$ cat config.mk
export PLATFORM = ihp-sg13g2
export DESIGN_NAME = cache_unit
export DESIGN_NICKNAME = d
export VERILOG_FILES = /design/src/rtl/cache_pkg.sv /design/src/rtl/cache_unit.sv
export SDC_FILE = /design/constraint.sdc
export NUM_CORES = 2
export LEC_CHECK = 0
export BUFFER_PORTS_ARGS = -buffer_cell sg13g2_buf_2
export CORE_MARGIN = 30
export CORE_UTILIZATION = 52
export DETAILED_ROUTE_END_ITERATION = 6
export PLACE_DENSITY_LB_ADDON = 0.08
export SLEW_MARGIN = 15
export SYNTH_ARGS = -nofsm -noshare
export SYNTH_HDL_FRONTEND = slang
export SYNTH_SLANG_ARGS = --single-unit
$ cat constraint.sdc
create_clock -name clk -period 12.42 [get_ports clk]
set_input_delay 1.242 -clock clk [delete_from_list [all_inputs] [get_ports clk]]
set_output_delay 1.242 -clock clk [all_outputs]
set_load 0.1 [all_outputs]
$ cat src/rtl/cache_pkg.sv
// Shared geometry, line record and word-access helpers for the direct-mapped cache.
package cache_pkg;
  localparam int LINES  = 4;
  localparam int WORDS  = 4;
  localparam int TAG_W  = 4;
  localparam int IDX_W  = 2;
  localparam int OFF_W  = 2;
  localparam int WORD_W = 32;
  localparam int LINE_W = WORDS * WORD_W;
  localparam int BLK_W  = TAG_W + IDX_W;

  typedef struct packed {
    logic              valid;
    logic              dirty;
    logic [TAG_W-1:0]  tag;
    logic [LINE_W-1:0] data;
  } line_t;

  function automatic logic [WORD_W-1:0] word_of(input logic [LINE_W-1:0] d,
                                                input logic [OFF_W-1:0]  off);
    return d[int'(off)*WORD_W +: WORD_W];
  endfunction

  function automatic logic [LINE_W-1:0] put_word(input logic [LINE_W-1:0] d,
                                                 input logic [OFF_W-1:0]  off,
                                                 input logic [WORD_W-1:0] w);
    logic [LINE_W-1:0] r;
    r = d;
    r[int'(off)*WORD_W +: WORD_W] = w;
    return r;
  endfunction
endpackage

$ cat src/rtl/cache_unit.sv
// Direct-mapped, write-back, write-allocate cache: 4 lines x 4 words, flop storage,
// combinational lookup/write-back/debug paths, refill and store on the rising edge.
module cache_unit
  import cache_pkg::*;
(
  input  logic                clk,
  input  logic                reset,
  input  logic                update,
  input  logic [31:0]         addr,
  input  logic [WORD_W-1:0]   wdata,
  input  logic [LINE_W-1:0]   fill_data,
  input  logic                memwrite,
  input  logic [IDX_W-1:0]    dbg_line,
  input  logic [OFF_W-1:0]    dbg_word,
  output logic [WORD_W-1:0]   dbg_data,
  output logic                dbg_dirty,
  output logic [WORD_W-1:0]   rdata,
  output logic                miss,
  output logic                victim_dirty,
  output logic [LINE_W-1:0]   wb_data,
  output logic [BLK_W-1:0]    wb_addr
);

  line_t lines_q [LINES];
  line_t lines_d [LINES];

  logic [OFF_W-1:0] off;
  logic [IDX_W-1:0] idx;
  logic [TAG_W-1:0] tag;
  line_t            cur;
  logic             unused_addr_hi;

  assign off = addr[OFF_W-1:0];
  assign idx = addr[OFF_W +: IDX_W];
  assign tag = addr[OFF_W+IDX_W +: TAG_W];
  // Upper address bits alias onto the same block.
  assign unused_addr_hi = ^addr[31:OFF_W+IDX_W+TAG_W];

  assign cur          = lines_q[idx];
  assign miss         = !cur.valid || (cur.tag != tag);
  assign rdata        = word_of(cur.data, off);
  assign victim_dirty = cur.valid && cur.dirty;
  assign wb_data      = cur.data;
  assign wb_addr      = {cur.tag, idx};

  assign dbg_data  = word_of(lines_q[dbg_line].data, dbg_word);
  assign dbg_dirty = lines_q[dbg_line].dirty;

  // Refill wins over a coincident store; a store on a miss is dropped until refill.
  always_comb begin
    lines_d = lines_q;
    if (update) begin
      lines_d[idx].valid = 1'b1;
      lines_d[idx].dirty = 1'b0;
      lines_d[idx].tag   = tag;
      lines_d[idx].data  = fill_data;
    end else if (memwrite && !miss) begin
      lines_d[idx].dirty = 1'b1;
      lines_d[idx].data  = put_word(lines_q[idx].data, off, wdata);
    end
  end

  always_ff @(posedge clk or posedge reset) begin
    if (reset) begin
      for (int i = 0; i < LINES; i++) lines_q[i] <= '0;
    end else begin
      lines_q <= lines_d;
    end
  end

endmodule

* After elaboration in Yosys (flattened, before gate mapping) *
Cells that the tools add are included.

word-level totals
  logic and storage cells = 57
  bits of input ports = 200
  output and inout bits = 201
  register bits after elaboration = 536

operators by class
  eq/ne operators = 1
  reduce and logical (&&, ||, !) cells = 7
  order comparisons = 3
  add/sub/neg operators = 1
  multiplexer cells = 23
  bitwise gates (word level) = 2
  shift operators = 4

operators with widths
  cell                       count
  $bwmux 536                 6
  $demux 134 s2              4
  $mux 536                   2
  $bmux 134 s2               2
  $mux 134                   3
  $mux 133                   3
  $shiftx 128x8->32          2
  $mux 132                   1
  $bwmux 128                 1
  $mux 128                   1
  $shift 32x33->128 const A  1
  $shiftx 32x33->128         1
  $neg 7->33                 1
  $ge 3x3->1 const B         2
  $not 2->3                  2
  $ne 4x4->1                 1
  $logic_and 1x1->1          3
  $lt 3x1->1 const B         1
  $logic_not 1->1            2
  $reduce_bool 2->1          1
  $logic_or 1x1->1           1

* Logic depth before layout (Yosys ltp) *
  depth after elaboration = 10
  mapped depth = 10
  depth with buffers taken out = 5

* Worst setup path before layout *
No wires, ideal clock.

  kind = input -> output
  start = in addr[3]
  end = out miss
  arrival time = 3.057 ns
  required time = 11.178 ns
  path buffers = 4
  setup slack = 8.121 ns
  cell stages on the path = 8
  cells stage by stage = buf_16 mux4_1 xnor2_1 and3_1 buf_1 buf_2 buf_2 nand3_1

between the ends
  word-level cells in the longest chain between the ends = 6
  elaborated cells on any way between the ends = 7
  those cells by class = 1 x eq/ne; 3 x mux; 1 x bitwise; 2 x reduce/logical

RTL lines
  what                             RTL line          text
  start, declared                  cache_unit.sv:9   input logic [31:0] addr,
  $not 2->3 (implied by the code)  cache_unit.sv:39  assign cur = lines_q[idx];
  $bmux 134 s2                     cache_unit.sv:39
  $mux 134 (2 in a row)            n/a
  via wb_addr[4]                   cache_unit.sv:21  output logic [BLK_W-1:0] wb_addr
  $ne 4x4->1                       cache_unit.sv:40  assign miss = !cur.valid || (cur.tag != tag);
  $logic_or 1x1->1                 cache_unit.sv:40
  end, declared                    cache_unit.sv:18  output logic miss,

The timed path passes the listed nets, and every way through them passes these cells. The select of a mux whose other input is x is not followed.

* Final worst setup path *
  start = in addr[2]
  end = out rdata[18]

between the ends
  word-level cells in the longest chain between the ends = 5

RTL lines
  what                             RTL line          text
  $not 2->3 (implied by the code)  cache_unit.sv:39
  $bmux 134 s2                     cache_unit.sv:39
  $mux 134 (2 in a row)            n/a
  $shiftx 128x8->32                cache_pkg.sv:21   return d[int'(off)*WORD_W +: WORD_W];
  end, declared                    cache_unit.sv:17  output logic [WORD_W-1:0] rdata,

Every way passes these cells. The select of a mux whose other input is x is not followed.

==> impl_metrics.ini <==
[layout]
multiInputGateArea_um2 = 34030
design_area_um2 = 72070
largest_register_ffs = 536
nets = 3896
antenna_cells = 0
regArea_um2 = 26260
regMostFlops = lines_q
drive_gt1_share_pct = 12.76
layout.cells.non_filler = 3707
largestRegisters = lines_q: 536 flops
fillers = 6014
area_growth_pct = 12.31

[min_path]
worstHoldPathType = flop to flop
min_from = lines_q[267]$_DFFE_PP0P_
hold_depth = 1
min_to = lines_q[267]$_DFFE_PP0P_

[detailed_routing]
wl_metal2_mm = 87.19
dr_wl_metal4_mm = 7.825
drt_wl_total_mm = 176.0
drc_errors = 0
num_vias = 28920
drtIter0Drc = 2094
wire_per_inst_um = 47.48
metal3RoutedLength_mm = 80.80
drtAntennaViolNets = 0
viasPerCell = 7.803
firstDrtPassIters = 5

[power]
ir_drop_v = 0.002138
leakage_nw = 3644
power_density_nw_per_um2 = 82.64
power.total_mw = 5.956

[synthesis]
yosysMostFrequentCell = mux2_1
syn_area_um2 = 64170
ys_warn_count = 1
synth_nets = 3237
synth_top_area_cell = dfrbpq_1
synth_ff_type = dfrbpq_1
synthTopCellsByCount = 559 x mux2_1, 536 x dfrbpq_1, 327 x mux4_1
netlist.area_leader.share_pct = 40.92
ys_seq_area_share_pct = 40.92
ys_ff_latch = 536
yosysUniqueCellTypes = 24
synth.top_cells.by_area = dfrbpq_1 41%, mux4_1 19%, mux2_1 16%
synth_area_per_cell_um2 = 21.13
netlist_instances = 3037

[timing]
tns_ns = 0
drv_slew = 0
final-setup-viol-count = 0
max_freq_ghz = 0.1813
maxSlewHeadroom_pct = 69.80
hold_viol = 0
min_period_over_period_pct = 44.42
worst_slew_pin_slew_ns = 0.7572
fin_skew_ns = 0.007264
finalCriticalPeriod_ns = 5.517
drv_fanout = 1
rsz0062_at_grt = no

[clock_network]
post_cts_resized = 0
htreeDepth = 4
path_clk_slew_ns = 0.02
hold_buffers = 0
insertion_delay_ns = 0.34
cts.sinks = 536
numCtsBuffers = 84
max-clock-path-buffers = 3
postCtsSetupBuffers = 0
cts_tree = done
root_buffer = buf_16

[floorplanning]
io_pins = 401
core-area_um2 = 122000
die_w_um = 411.3
die_area_um2 = 169200
die_h_um = 411.3
core.rowCount = 92
start_util_pct = 52.59
nWellTaps = 0

[critical_path]
r2r-start = lines_q[263]$_DFFE_PP0P_
required_ns = 11.18
reg2reg_to = lines_q[108]$_DFFE_PP0P_
path_max_fanout = 8
r2r_slack_ns = 8.78
critPathCaptureType = output port
start_kind = primary input
setup.worst_path.class = primary input to output port
rr_worst_depth = 11
worstPathArrival_ns = 4.28

[global_route]
antenna_found_initial = 1
grt.overflow.total = 0
grtUsageTotal_pct = 13.01
grt_start_max_net_pins = 17
grt_pass1_wl_mm = 253.8
grt_pass1_vias = 29810

[placement]
dp.cells = 3610
gp_congestion = 0.5515
portBuffers = 376
dpl_cell_area_um2 = 67670
dp_hpwl_mm = 140.3

[status]
outcome = finished, violations left
violations = fanout limit

[run]
cap_viol_max_count = 0
cell families (layout without fill, tap and decap cells):
group,after synthesis,count (layout),synth area share (%)
AND/OR/NAND/NOR,901,901,12.28
buffers and inverters,351,1021,6.048
multiplexers,886,886,35.22
AO/OA/AOI/OAI,359,359,5.433
flip-flops,536,536,40.92
XOR/XNOR,4,4,0.09048
critical path, stage by stage:
cell	delay, ns
buf_2	0.10
buf_1	0.23
buf_1	0.26
buf_1	0.36
buf_1	0.36
buf_1	0.31
buf_1	0.31
buf_1	0.30
mux4_1	0.36
mux4_1	0.21
buf_2	0.21
power breakdown:
group          switching, mW  internal, mW
combinational          0.934         0.536
clock                  0.569          1.13
sequential             0.149          2.63
layout by cell type, fill, tap and decap left out:
cell and instances:
mux2_1 559, nor2_1 292, xnor2_1 4, and2_1 97, a21oi_1 2, buf_16 97, buf_1 543, dfrbpq_1 536
inv_1 5, nand4_1 130, a22oi_1 129, nand3_1 133, nand2b_1 103, mux4_1 327, nand2_1 6, nor2b_1 130
nor3_1 4, or2_1 3, o21ai_1 228, and4_1 1, and3_1 2, buf_2 376
per-layer routing:
layer	global-route usage, %	share of wire, %	vias to the layer above
Metal5	0	0.12	-
Metal4	0.4697	4.4	22
Metal3	21.57	46	1078
Metal2	30.92	50	14330
Metal1	-	-	13490
per-stage QoR:
stage / utilization [%] / setup slack, ns / hold slack (ns)
floorplan: - / 1.972 / 0.2625
global placement: 55.46 / 6.989 / 0.2743
detailed placement: 55.46 / 6.896 / 0.2756
CTS: 59.06 / 6.904 / 0.2820
global route: 59.06 / 6.716 / 0.2922
finish: 59.06 / 6.903 / 0.2849
worst max-delay path by stage:
stage | from | to | slack, ns | depth (start not counted)
after floorplan | reset | lines_q[0]$_DFFE_PP0P_ | 1.97 | 1
after global placement | addr[2] | rdata[18] | 6.99 | 11
after detailed placement | addr[2] | rdata[18] | 6.90 | 11
after CTS | addr[2] | rdata[18] | 6.90 | 11
after global routing | addr[2] | rdata[18] | 6.72 | 11
final | addr[2] | rdata[18] | 6.90 | 11
layout make-up:
type	count	share of cell area, %
timing repair buffer	919	10.20
clock buffer	97	6.105
inverter	5	0.03776
sequential	536	36.43
multi-input combinational	2150	47.22
No activity file was read; power rests on OpenSTA's default activity.
